--- config.mk ---
export PLATFORM = asap7
export DESIGN_NAME = mmcm_drp_reconfig
export DESIGN_NICKNAME = d
export VERILOG_FILES = /design/src/rtl/mmcm_drp_reconfig_pkg.sv /design/src/rtl/mmcm_drp_reconfig_sync.sv /design/src/rtl/mmcm_drp_reconfig.sv
export SDC_FILE = /design/constraint.sdc
export NUM_CORES = 1
export LEC_CHECK = 0
export BUFFER_PORTS_ARGS = -buffer_cell BUFx2_ASAP7_75t_R
export CAP_MARGIN = 20
export CORE_UTILIZATION = 58
export CORNER = TC
export CTS_BUF_LIST = BUFx4_ASAP7_75t_R
export DETAILED_ROUTE_END_ITERATION = 7
export MAX_ROUTING_LAYER = M5
export PLACE_DENSITY = 0.85
export SKIP_CTS_REPAIR_TIMING = 1
export SLEW_MARGIN = 20
export SYNTH_ARGS = -nofsm -noshare
export SYNTH_HDL_FRONTEND = slang
export SYNTH_SLANG_ARGS = --single-unit
--- constraint.sdc ---
# times in ps, capacitances in fF
create_clock -name dclk_i -period 530 [get_ports dclk_i]
set_input_delay 106 -clock dclk_i [delete_from_list [all_inputs] [get_ports dclk_i]]
set_output_delay 106 -clock dclk_i [all_outputs]
set_load 0.5 [all_outputs]
--- src/rtl/mmcm_drp_reconfig_pkg.sv ---
//------------------------------------------------------------------------------
// mmcm_drp_reconfig_pkg : shared widths, FSM states and the bit-merge helper
// Rev 1.0
//------------------------------------------------------------------------------
`default_nettype none

package mmcm_drp_reconfig_pkg;

  localparam int DRP_ADDR_W = 7;
  localparam int DRP_DATA_W = 16;
  localparam int TBL_IDX_W  = 5;

  typedef enum logic [3:0] {
    ST_IDLE       = 4'd0,
    ST_ASSERT_RST = 4'd1,
    ST_RD_REQ     = 4'd2,
    ST_RD_WAIT    = 4'd3,
    ST_WR_REQ     = 4'd4,
    ST_WR_WAIT    = 4'd5,
    ST_NEXT       = 4'd6,
    ST_RELEASE    = 4'd7,
    ST_WAIT_LOCK  = 4'd8
  } state_e;

  // Mask bit 1 keeps the value read back from the MMCM, 0 takes the table bit.
  function automatic logic [DRP_DATA_W-1:0] drp_merge(
    input logic [DRP_DATA_W-1:0] rd,
    input logic [DRP_DATA_W-1:0] mask,
    input logic [DRP_DATA_W-1:0] data
  );
    return (rd & mask) | (data & ~mask);
  endfunction

endpackage

`default_nettype wire

--- src/rtl/mmcm_drp_reconfig_sync.sv ---
//------------------------------------------------------------------------------
// mmcm_drp_sync : reset-release synchroniser and 2-flop LOCKED synchroniser
// Rev 1.0
//------------------------------------------------------------------------------
`default_nettype none

module mmcm_drp_sync (
  input  logic clk_i,
  input  logic rst_n_i,
  input  logic locked_i,
  output logic rst_n_sync_o,
  output logic locked_sync_o
);

  logic [1:0] rst_q;
  logic [1:0] lock_q;

  // Assertion is immediate, release lands on a clock edge.
  always_ff @(posedge clk_i or negedge rst_n_i) begin
    if (!rst_n_i) begin
      rst_q  <= 2'b00;
      lock_q <= 2'b00;
    end else begin
      rst_q  <= {rst_q[0], 1'b1};
      lock_q <= {lock_q[0], locked_i};
    end
  end

  assign rst_n_sync_o  = rst_q[1];
  assign locked_sync_o = lock_q[1];

endmodule

`default_nettype wire

--- src/rtl/mmcm_drp_reconfig.sv ---
//------------------------------------------------------------------------------
// mmcm_drp_reconfig : walks an external table doing DRP read-modify-writes
// while holding the MMCM in reset, then waits for lock.  Rev 1.0
//------------------------------------------------------------------------------
`default_nettype none

module mmcm_drp_reconfig
  import mmcm_drp_reconfig_pkg::*;
#(
  parameter int NUM_ENTRIES  = 23,
  parameter int DRDY_TIMEOUT = 63,
  parameter int LOCK_TIMEOUT = 65535
) (
  input  logic                  dclk_i,
  input  logic                  rst_n_i,
  input  logic                  start_i,
  output logic [TBL_IDX_W-1:0]  tbl_idx_o,
  input  logic [DRP_ADDR_W-1:0] tbl_addr_i,
  input  logic [DRP_DATA_W-1:0] tbl_mask_i,
  input  logic [DRP_DATA_W-1:0] tbl_data_i,
  output logic [DRP_ADDR_W-1:0] daddr_o,
  output logic                  den_o,
  output logic                  dwe_o,
  output logic [DRP_DATA_W-1:0] di_o,
  input  logic [DRP_DATA_W-1:0] do_i,
  input  logic                  drdy_i,
  output logic                  mmcm_rst_o,
  input  logic                  locked_i,
  output logic                  busy_o,
  output logic                  done_o,
  output logic                  err_o
);

  localparam int WD_W = $clog2(DRDY_TIMEOUT + 1);
  localparam int LK_W = $clog2(LOCK_TIMEOUT + 1);
  localparam logic [WD_W-1:0]      WD_LIM   = WD_W'(DRDY_TIMEOUT - 1);
  localparam logic [LK_W-1:0]      LK_LIM   = LK_W'(LOCK_TIMEOUT - 1);
  localparam logic [TBL_IDX_W-1:0] LAST_IDX = TBL_IDX_W'(NUM_ENTRIES - 1);

  logic rst_n_s;
  logic locked_s;

  mmcm_drp_sync u_sync (
    .clk_i         (dclk_i),
    .rst_n_i       (rst_n_i),
    .locked_i      (locked_i),
    .rst_n_sync_o  (rst_n_s),
    .locked_sync_o (locked_s)
  );

  state_e                 state_q,    state_d;
  logic [TBL_IDX_W-1:0]   idx_q,      idx_d;
  logic [DRP_ADDR_W-1:0]  daddr_q,    daddr_d;
  logic [DRP_DATA_W-1:0]  mask_q,     mask_d;
  logic [DRP_DATA_W-1:0]  data_q,     data_d;
  logic [DRP_DATA_W-1:0]  rdata_q,    rdata_d;
  logic [WD_W-1:0]        wd_cnt_q,   wd_cnt_d;
  logic [LK_W-1:0]        lk_cnt_q,   lk_cnt_d;
  logic                   mmcm_rst_q, mmcm_rst_d;
  logic                   err_q,      err_d;

  always_ff @(posedge dclk_i or negedge rst_n_s) begin
    if (!rst_n_s) begin
      state_q    <= ST_IDLE;
      idx_q      <= '0;
      daddr_q    <= '0;
      mask_q     <= '0;
      data_q     <= '0;
      rdata_q    <= '0;
      wd_cnt_q   <= '0;
      lk_cnt_q   <= '0;
      mmcm_rst_q <= 1'b1;
      err_q      <= 1'b0;
    end else begin
      state_q    <= state_d;
      idx_q      <= idx_d;
      daddr_q    <= daddr_d;
      mask_q     <= mask_d;
      data_q     <= data_d;
      rdata_q    <= rdata_d;
      wd_cnt_q   <= wd_cnt_d;
      lk_cnt_q   <= lk_cnt_d;
      mmcm_rst_q <= mmcm_rst_d;
      err_q      <= err_d;
    end
  end

  // The watchdog value counts the DEN cycle as cycle 1, so the limit test
  // fires in the DRDY_TIMEOUT-th cycle of the transaction.
  always_comb begin
    state_d    = state_q;
    idx_d      = idx_q;
    daddr_d    = daddr_q;
    mask_d     = mask_q;
    data_d     = data_q;
    rdata_d    = rdata_q;
    wd_cnt_d   = wd_cnt_q;
    lk_cnt_d   = lk_cnt_q;
    mmcm_rst_d = mmcm_rst_q;
    err_d      = err_q;

    case (state_q)
      ST_IDLE: begin
        if (start_i) begin
          state_d    = ST_ASSERT_RST;
          idx_d      = '0;
          err_d      = 1'b0;
          mmcm_rst_d = 1'b1;
        end
      end
      ST_ASSERT_RST: state_d = ST_RD_REQ;
      ST_RD_REQ: begin
        daddr_d  = tbl_addr_i;
        mask_d   = tbl_mask_i;
        data_d   = tbl_data_i;
        wd_cnt_d = WD_W'(1);
        state_d  = ST_RD_WAIT;
      end
      ST_RD_WAIT: begin
        if (drdy_i) begin
          rdata_d = do_i;
          state_d = ST_WR_REQ;
        end else if (wd_cnt_q >= WD_LIM) begin
          state_d    = ST_IDLE;
          err_d      = 1'b1;
          mmcm_rst_d = 1'b0;
        end else begin
          wd_cnt_d = wd_cnt_q + WD_W'(1);
        end
      end
      ST_WR_REQ: begin
        wd_cnt_d = WD_W'(1);
        state_d  = ST_WR_WAIT;
      end
      ST_WR_WAIT: begin
        if (drdy_i) begin
          state_d = ST_NEXT;
        end else if (wd_cnt_q >= WD_LIM) begin
          state_d    = ST_IDLE;
          err_d      = 1'b1;
          mmcm_rst_d = 1'b0;
        end else begin
          wd_cnt_d = wd_cnt_q + WD_W'(1);
        end
      end
      ST_NEXT: begin
        if (idx_q == LAST_IDX) begin
          state_d = ST_RELEASE;
        end else begin
          idx_d   = idx_q + TBL_IDX_W'(1);
          state_d = ST_RD_REQ;
        end
      end
      ST_RELEASE: begin
        mmcm_rst_d = 1'b0;
        lk_cnt_d   = '0;
        state_d    = ST_WAIT_LOCK;
      end
      ST_WAIT_LOCK: begin
        if (locked_s) begin
          state_d = ST_IDLE;
        end else if (lk_cnt_q >= LK_LIM) begin
          state_d = ST_IDLE;
          err_d   = 1'b1;
        end else begin
          lk_cnt_d = lk_cnt_q + LK_W'(1);
        end
      end
      default: state_d = ST_IDLE;
    endcase
  end

  // The read address is passed straight through so the table only has to be
  // valid in the cycle TBL_IDX points at it; afterwards the captured copy holds.
  assign den_o      = (state_q == ST_RD_REQ) || (state_q == ST_WR_REQ);
  assign dwe_o      = (state_q == ST_WR_REQ);
  assign di_o       = dwe_o ? drp_merge(rdata_q, mask_q, data_q) : '0;
  assign daddr_o    = (state_q == ST_RD_REQ) ? tbl_addr_i : daddr_q;
  assign tbl_idx_o  = idx_q;
  assign busy_o     = (state_q != ST_IDLE);
  assign done_o     = (state_q == ST_WAIT_LOCK) && locked_s;
  assign mmcm_rst_o = mmcm_rst_q;
  assign err_o      = err_q;

endmodule

`default_nettype wire

Word-level counts from Yosys, hierarchy flattened --
Index checks and enable logic that the tools add are counted. W data, S select, Z words.
Storage, ports and cells: word-level logic and storage cells 86, flip-flop bits (word level) 92, bits of input ports 60, output and inout bits 34
Operators by class: eq/ne operators 18, muxes and demuxes 29, add/subtract/negate cells 3, bitwise operators 4, reduce and logical (&&, ||, !) cells 18, $lt $le $gt $ge 2
Operators by type and width (count):
- $mux W16 | 3
- $pmux W4 S9 | 1
- $and A16 B16 Y16 | 2
- $pmux W16 S2 | 1
- $mux W4 | 6
- $add A16 B1 Y16 const B | 1
- $eq A4 B3 Y1 const B | 4
- $ge A16 B16 Y1 const B | 1
- $not A16 Y16 | 1
- $or A16 B16 Y16 | 1
- $ne A2 B2 Y1 const B | 7
- $mux W6 | 2
- $pmux W6 S2 | 1
- $mux W5 | 2
- $pmux W5 S2 | 1
- $reduce_and A3 Y1 | 3
- $eq A4 B2 Y1 const B | 2
- $mux W1 | 8
- $mux W7 | 1
- $add A6 B1 Y6 const B | 1
- $ge A6 B6 Y1 const B | 1
- $pmux W1 S3 | 2
- $reduce_and A6 Y1 | 1
- $reduce_bool A2 Y1 | 3
- other kinds (15) | 18

Depth between registers and ports, before layout --
Gate-level depths: netlist of run 1.
depth after elaboration 4, gate-level depth with buffers 7

Hierarchy --
Synthesis of run 1 repeated with hierarchy kept, for this count alone.
Second synthesis, totals: cell total of the unflattened synthesis 452, area total of the unflattened synthesis 68.089 µm²
By module, submodules not included:
- mmcm_drp_reconfig | sequential area each 33.359 µm², area an instance 66.237 µm², cells each 443, instances 1
- mmcm_drp_sync | sequential area each 1.516 µm², area an instance 1.852 µm², cells each 9, instances 1

Worst setup path after synthesis of run 1 --
OpenSTA, ideal clock, no wires.
path type register -> output, start reg state_q[2], end out di_o[10], path buffers 2, stages on the path, launching flop included 6, required time 424.0 ps, arrival 222.1 ps, setup slack 201.9 ps, path through DFFASRHQNx1 > BUFx2 > INVx1 > AND3x1 > BUFx2 > OA211x2
On the way: longest elaborated chain between the ends 2
Ends and longest elaborated chain:
- start: declaration | RTL line mmcm_drp_reconfig.sv:51 | state_e state_q, state_d;
- start signal: assignment | RTL line mmcm_drp_reconfig.sv:75 | state_q <= state_d;
- $eq A4 B3 Y1 | RTL line mmcm_drp_reconfig.sv:176 | assign dwe_o = (state_q == ST_WR_REQ);
- named net dwe_o | RTL line mmcm_drp_reconfig.sv:23 | output logic dwe_o,
- $mux W16 | RTL line mmcm_drp_reconfig.sv:177 | assign di_o = dwe_o ? drp_merge(rdata_q, mask_q, data_q) : '0;
- end: declaration | RTL line mmcm_drp_reconfig.sv:24 | output logic [DRP_DATA_W-1:0] di_o,
The timed path passes the listed nets, and every way through them passes these cells.

Worst setup path in the final report of run 1 --
start reg state_q[2], end out di_o[2]
On the way: longest elaborated chain between the ends 2
Ends and longest elaborated chain (RTL line):
- $eq A4 B3 Y1 | mmcm_drp_reconfig.sv:176
- $mux W16 | mmcm_drp_reconfig.sv:177
No other way between the ends.

==> out/metrics.cfg, run 1 <==
[run]
maxCapViolations=0

[synth]
ys_seq_area_frac=0.518
synth_area_leaders=DFFASRHQNx1 (52%), AO21x1 (8.7%), NOR2x1 (8.3%)
synth_cells=449
yosysTopAreaCell=DFFASRHQNx1
synth_cell_types=36
async_flop_share=1.00
ys.flop_type=DFFASRHQNx1
synth_area_um2=67.3
synth_area_per_cell_um2=0.150
synth_seq_cells=92
synth_common_cells=DFFASRHQNx1 (92), AO21x1 (67), NOR2x1 (64)
netlist.area_leader.share=0.518
yosysWarnings=1
yosysMostFrequentCell=DFFASRHQNx1

[global_routing]
grtUsageTotal=0.124
grt_pass1_vias=4345
grt_max_degree=72
overflow=0
grt_pass1_wl_um=2050

[critical_path]
cp_num_buf_inv=2
crit_path_end_kind=output pin
worst_setup_path_start_kind=register
crit_fanout=17
path_class=reg2out
crit_required_ps=424
crit_path_top_delay_cell=DFFASRHQNx1
slowest_delay_ps=101
cp_data_arrival_time_ps=349
path_delay_family=flip-flops
path_cells=INVx1 -> AND3x1 -> OA211x2 -> BUFx2

[drt]
drtIter0Drc=165
drcViolationCount=0
wl_per_cell_um=1.76
viasPerCell=6.66
num_vias=4734
routed_wl_um=1250
drtPass1Iterations=3
ant_nets=0

[timing]
finalCritPeriodShare=0.859
period_needed_ps=455
tightest_slew_ps=230
drv_slew=0
fin_skew_ps=4.50
fin_hold_ws_ps=26.5
hold_viol=0
setup_viol=0
relSlewSlack=0.282
clock.fmax_mhz=2200
tns_ps=0
rsz0062_at_grt=no

[floorplan]
start_util=0.598
die_y_um=12.8
pin_count=94
die_x_um=12.8
row_count=39
dieArea_um2=163
core_um2=113

[cells_and_area]
drive_above_1_share=0.286
fin_util=0.715
area_growth_pct=19.6
diodes=0
nNetsFinal=688

[clock_tree]
htreeDepth=3
clk_pin_slew_worst_paths_ps=29
cts-root-to-sink-buffers=2
cts_tree=built
cts.sinks=92
cts-root-buf=BUFx4
clk_latency_ps=65
cts_buffers=9

[placement]
dp_hpwl_um=935
numPortBuffers=93
gp_congestion=0.601

[power_and_ir_drop]
p_per_area_nw_per_um2=10700
power.leakage_nw=51.7
peakVddDrop_uv=6760

[outcome]
run_status=finished clean

[worst_hold_path]
hp-class=in2async

## cells in the final DEF (no fill, tap or decap), types with 10 or more instances in the layout
cell type,instances
NOR2x1,64
AO21x1,67
OAI21x1,11
OA211x2,16
TIEHIx1,93
OR4x1,10
OR3x1,10
AND3x1,12
AND2x2,16
BUFx2,93
DFFASRHQNx1,92
NAND2x1,26
OA21x2,17
INVx1,39
## final timing paths
check	endpoint	start	slack [ps]	cells past startpoint
worst max-delay path	di_o[2]	state_q[2]	75	4
worst max register to register	lk_cnt_q[11]	lk_cnt_q[5]	186	5
max in group asynchronous	lk_cnt_q[12]	u_sync.rst_q[1]	319	2
worst min-delay path	u_sync.rst_q[0]	rst_n_i	26	1
worst min register to register	u_sync.rst_q[1]	u_sync.rst_q[0]	45	1
min in group dclk_i	u_sync.lock_q[0]	locked_i	38	1
## routing by layer
layer	GRT usage	up-vias	wire (um)
M1	-	1780	-
M6	-	0	0
M5	0.0364	0	55
M7	-	-	0
M4	0.0231	66	128
M3	0.188	316	620
M2	0.223	2572	448
## report_power, final
part / leakage (nW) / internal [W] / switching (W)
sequential: 15.1 / 0.000286 / 0.0000746
clock: 1.69 / 0.0000364 / 0.0000711
combinational: 34.9 / 0.000200 / 0.000192
## cells by family after synthesis
family / Yosys count / synth area share
AO/OA/AOI/OAI: 131 / 0.201
XOR/XNOR: 7 / 0.0169
buffers and inverters: 62 / 0.0527
flip-flops: 92 / 0.518
other: 1 / 0.000650
AND/OR/NAND/NOR: 156 / 0.210
## state kept, by name, summed over array words and instances, names as in the netlist
name           cells
tbl_idx_o          5
state_q            4
rdata_q           16
lk_cnt_q          16
u_sync.lock_q      2
daddr_q            7
mask_q            16
u_sync.rst_q       2
wd_cnt_q           6
mmcm_rst_o         1
data_q            16
err_o              1
## through the flow
stage          power, W  std cells  instance area [um2]  setup WS [ps]
6_report       0.000860        711                 80.5           74.7
5_1_grt        0.000892        711                 80.5           63.6
4_1_cts        0.000860        711                 80.5           73.5
3_5_place_dp   0.000755        695                 79.0            149
3_3_place_gp   0.000747        695                 79.0            156
2_1_floorplan  0.000691        541                 71.3            137
## layout make-up
| cell class | count | area [um2] |
|---|---|---|
| Timing Repair Buffer | 97 | 7.13 |
| Fill cell | 589 | 32.1 |
| Clock inverter | 7 | 0.554 |
| Sequential cell | 92 | 34.9 |
| Inverter | 41 | 1.84 |
| Tie cell | 93 | 4.07 |
| Multi-Input combinational cell | 294 | 28.8 |
| Clock buffer | 9 | 0.919 |
| Tap cell | 78 | 2.27 |
(Power assumes the default switching activity.)
==> run 2, diff against run 1 <==
--- a/config.mk
+++ b/config.mk
@@ -7,12 +7,12 @@
 export LEC_CHECK = 0
 export BUFFER_PORTS_ARGS = -buffer_cell BUFx2_ASAP7_75t_R
 export CAP_MARGIN = 20
-export CORE_UTILIZATION = 58
+export CORE_UTILIZATION = 52
 export CORNER = TC
 export CTS_BUF_LIST = BUFx4_ASAP7_75t_R
 export DETAILED_ROUTE_END_ITERATION = 7
 export MAX_ROUTING_LAYER = M5
-export PLACE_DENSITY = 0.85
+export PLACE_DENSITY = 0.81
 export SKIP_CTS_REPAIR_TIMING = 1
 export SLEW_MARGIN = 20
 export SYNTH_ARGS = -nofsm -noshare
==> constraint.sdc (replaced) <==
# times in ps, capacitances in fF
create_clock -name dclk_i -period 372 [get_ports dclk_i]
set_input_delay 74.4 -clock dclk_i [delete_from_list [all_inputs] [get_ports dclk_i]]
set_output_delay 74.4 -clock dclk_i [all_outputs]
set_load 0.5 [all_outputs]
==> out/metrics.cfg, run 2 (synthesis gave the netlist of run 1 again) <==
[clock_tree]
cts_buffers=9
cts_tree=built
cts.sinks=92
cts-root-buf=BUFx4
cts-root-to-sink-buffers=2
clk_latency_ps=66
clk_pin_slew_worst_paths_ps=27
htreeDepth=3

[timing]
relSlewSlack=0.401
period_needed_ps=361
finalCritPeriodShare=0.971
hold_viol=0
clock.fmax_mhz=2770
tightest_slew_ps=192
fin_ws_ps=10.8
drv_slew=0
rsz0062_at_grt=no
fin_skew_ps=4.86
setup_viol=0

[critical_path]
worst_setup_path_start_kind=register
crit_required_ps=298
crit_path_end_kind=output pin
slowest_delay_ps=68
cp_data_arrival_time_ps=287
path_class=reg2out
path_cells=BUFx6f -> BUFx3 -> XOR2x2 -> AND2x2 -> BUFx2
crit_path_top_delay_cell=DFFASRHQNx1
crit_fanout=7
cp_num_buf_inv=3
path_delay_family=buffers and inverters

[cells_and_area]
fill_cells=628
nNetsFinal=700
fin_util=0.654
stdcell_count=727
stdcell_area_um2=82.1
layout_common_cells=BUFx2 (94), TIEHIx1 (93), DFFASRHQNx1 (92)
final_common_cell=BUFx2
area_growth_pct=22.0
diodes=0
drive_above_1_share=0.305

[placement]
place_area_um2=79.7
dp_hpwl_um=956
place_inst=706
gp_congestion=0.591
place_ws_ps=53.0
numPortBuffers=93

[power_and_ir_drop]
p_per_area_nw_per_um2=15300
finalPower_w=0.00126
peakVddDrop_uv=4300
power.leakage_nw=53.8

[drt]
ant_nets=0
num_vias=4779
wl_per_cell_um=1.77
drtIter0Drc=114
drtPass1Iterations=4
routed_wl_um=1280
viasPerCell=6.57
drcViolationCount=0

[floorplan]
dieArea_um2=179
die_y_um=13.4
row_count=41
die_x_um=13.4
pin_count=94
core_um2=126
start_util=0.536

[outcome]
run_status=finished clean

[run]
maxCapViolations=0

[global_routing]
overflow=0
grt_pass1_vias=4414
grt_pass1_wl_um=2080
grt_max_degree=56
grtUsageTotal=0.116

[worst_hold_path]
hp-class=in2reg

run 2: cell types whose count changed in the layout (fill, tap and decap cells not counted), moves of 2 or more:
cell	before	now
INVx2	4	2
INVx3	2	4
BUFx6f	0	2
AND3x1	12	10
BUFx3	4	13
run 2: layout make-up:
| type | count | area (um2) | share of cell area |
|---|---|---|---|
| multi-input combinational | 294 | 29.1 | 0.354 |
| tie | 93 | 4.07 | 0.0496 |
| inverter | 41 | 1.87 | 0.0227 |
| clock buffer | 10 | 1.02 | 0.0124 |
| timing repair buffer | 109 | 8.28 | 0.101 |
| clock inverter | 6 | 0.496 | 0.00604 |
| tap | 82 | 2.39 | 0.0291 |
| sequential | 92 | 34.9 | 0.425 |
run 2: worst register-to-register path, stage delays in order (launching register included):
cell and delay, ps:
DFFASRHQNx1 82, OR4x1 49, OR4x2 59, AOI21x1 56, AO21x1 30, AO22x1 22
run 2: worst paths after layout:
| check | from | end | slack [ps] | depth (start not counted) |
|---|---|---|---|---|
| hold / removal | locked_i | u_sync.lock_q[0] | 7 | 1 |
| setup / recovery | state_q[1] | den_o | 11 | 5 |
| min in group asynchronous | rst_n_i | u_sync.rst_q[0] | 11 | 2 |
| max in group asynchronous | u_sync.rst_q[1] | lk_cnt_q[8] | 173 | 2 |
| setup reg to reg | lk_cnt_q[5] | lk_cnt_q[3] | 56 | 5 |
| hold reg to reg | u_sync.rst_q[0] | u_sync.rst_q[1] | 46 | 1 |
run 2: stage by stage:
step	hold WS, ps	TNS [ps]
after CTS	-5.96	-260
final	6.95	0
after detailed placement	47.9	0
after global placement	47.1	0
after floorplan	46.6	0
after global routing	1.49	0
run 2: where the power goes:
part           switching [W]  internal (W)
Clock               0.000100     0.0000560
Combinational       0.000293      0.000308
Sequential         0.0000918      0.000407
Total               0.000485      0.000772
run 2: routing by layer:
layer | share of wire | vias up | global-route usage | routed length [um]
M3 | 0.48 | 307 | 0.170 | 615
M5 | 0.040 | 0 | 0.0356 | 52
M6 | 0 | 0 | - | 0
M1 | - | 1804 | - | -
M2 | 0.37 | 2612 | 0.213 | 480
M7 | 0 | - | - | 0
M4 | 0.11 | 56 | 0.0223 | 135
==> run 3, diff against run 2 <==
--- a/config.mk
+++ b/config.mk
@@ -5,12 +5,14 @@
 export SDC_FILE = /design/constraint.sdc
 export NUM_CORES = 1
 export LEC_CHECK = 0
-export BUFFER_PORTS_ARGS = -buffer_cell BUFx2_ASAP7_75t_R
 export CAP_MARGIN = 20
-export CORE_UTILIZATION = 52
+export CELL_PAD_IN_SITES_DETAIL_PLACEMENT = 1
+export CELL_PAD_IN_SITES_GLOBAL_PLACEMENT = 1
+export CORE_UTILIZATION = 47
 export CORNER = TC
 export CTS_BUF_LIST = BUFx4_ASAP7_75t_R
 export DETAILED_ROUTE_END_ITERATION = 7
+export DONT_BUFFER_PORTS = 1
 export MAX_ROUTING_LAYER = M5
 export PLACE_DENSITY = 0.81
 export SKIP_CTS_REPAIR_TIMING = 1
==> out/metrics.cfg, run 3 (synthesis gave the netlist of run 1 again) <==
[placement]
gp_congestion=0.615
numPortBuffers=0
place_inst=617
place_area_um2=73.0
dp_hpwl_um=977

[critical_path]
crit_path_end_kind=output pin
crit_fanout=13
path_cells=BUFx3 -> INVx1 -> AND3x2 -> AND2x2
slowest_delay_ps=74
cp_data_arrival_time_ps=280
crit_path_top_delay_cell=DFFASRHQNx1
path_class=reg2out
crit_required_ps=298
worst_setup_path_start_kind=register

[power_and_ir_drop]
peakVddDrop_uv=4630
p_per_area_nw_per_um2=15900
power.leakage_nw=45.4

[clock_tree]
cts.sinks=92
cts_buffers=9
clk_pin_slew_worst_paths_ps=29
cts-root-to-sink-buffers=2
cts_tree=built
clk_latency_ps=67
htreeDepth=3
cts-root-buf=BUFx4

[global_routing]
grt_max_degree=49
grt_pass1_wl_um=2120
overflow=0
grtUsageTotal=0.110
grt_pass1_vias=4225

[cells_and_area]
multi_input_area_um2=29.0
area_growth_pct=11.4
layout_common_cells=TIEHIx1 (93), DFFASRHQNx1 (92), AO21x1 (67)
seq_area_um2=34.9
final_common_cell=TIEHIx1
drive_above_1_share=0.184
fill_cells=952
stdcell_area_um2=75.0
stdcell_count=637
fin_util=0.529
diodes=0
nNetsFinal=604

[timing]
tightest_slew_ps=152
hold_viol=0
fin_hold_ws_ps=7.03
fin_skew_ps=5.83
relSlewSlack=0.526
period_needed_ps=354
tns_ps=0
setup_viol=0
rsz0062_at_grt=no
finalCritPeriodShare=0.953
drv_slew=0
clock.fmax_mhz=2820

[floorplan]
pin_count=94
dieArea_um2=195
start_util=0.474
core_um2=142
die_x_um=14.0
die_y_um=14.0
row_count=44

[run]
maxCapViolations=0

[drt]
drtPass1Iterations=3
ant_nets=0
viasPerCell=6.89
drcViolationCount=0
wl_per_cell_um=2.10
routed_wl_um=1340
num_vias=4386
drtIter0Drc=139

[outcome]
run_status=finished clean

[worst_hold_path]
hp-class=in2reg

run 3: changes by cell type in the layout (fill, tap and decap cells not counted), moves of 2 or more:
| cell | before | now |
|---|---|---|
| BUFx2 | 94 | 4 |
| INVx2 | 2 | 4 |
| INVx3 | 4 | 2 |
| BUFx3 | 13 | 8 |
run 3: per-stage QoR:
stage	total power (W)	setup slack, ps
final	0.00119	17.6
after global routing	0.00124	1.15
after floorplan	0.000984	75.5
after CTS	0.00119	-8.03
after global placement	0.00102	41.6
after detailed placement	0.00104	33.7
run 3: cell type report:
class,instances,share of cell area
Sequential cell,92,0.465
Multi-Input combinational cell,294,0.387
Tie cell,93,0.0543
Tap cell,88,0.0342
Inverter,41,0.0245
Timing Repair Buffer,13,0.0152
Clock buffer,9,0.0123
Clock inverter,7,0.00739
run 3: metal layers:
metal | track usage | part of all wire | wire length, um
M6 | - | 0 | 0
M4 | 0.0239 | 0.082 | 110
M7 | - | 0 | 0
M3 | 0.167 | 0.49 | 653
M2 | 0.189 | 0.38 | 503
M5 | 0.0377 | 0.054 | 72
run 3: path summary, 6_finish.rpt:
check | from | endpoint | slack (ps) | cells after the start
worst max-delay path | state_q[3] | done_o | 18 | 4
worst min-delay path | tbl_data_i[4] | data_q[4] | 7 | 1
worst max register to register | lk_cnt_q[5] | lk_cnt_q[9] | 34 | 5
worst min register to register | u_sync.lock_q[0] | u_sync.lock_q[1] | 46 | 1
max in group asynchronous | u_sync.rst_q[1] | rdata_q[5] | 208 | 2
min in group asynchronous | rst_n_i | u_sync.lock_q[0] | 10 | 2
run 3: report_power, final:
| part | internal, W | switching, W | total (W) |
|---|---|---|---|
| registers | 0.000407 | 0.0000915 | 0.000499 |
| clock network | 0.0000519 | 0.000103 | 0.000154 |
| logic | 0.000257 | 0.000282 | 0.000540 |
| total | 0.000716 | 0.000476 | 0.00119 |
run 3: worst max-delay path, delay by kind of cell, from the launching register on:
| kind | cells | cell delay [ps] |
|---|---|---|
| buffers and inverters | 2 | 52 |
| DFF | 1 | 74 |
| and+or+nand+nor | 2 | 84 |
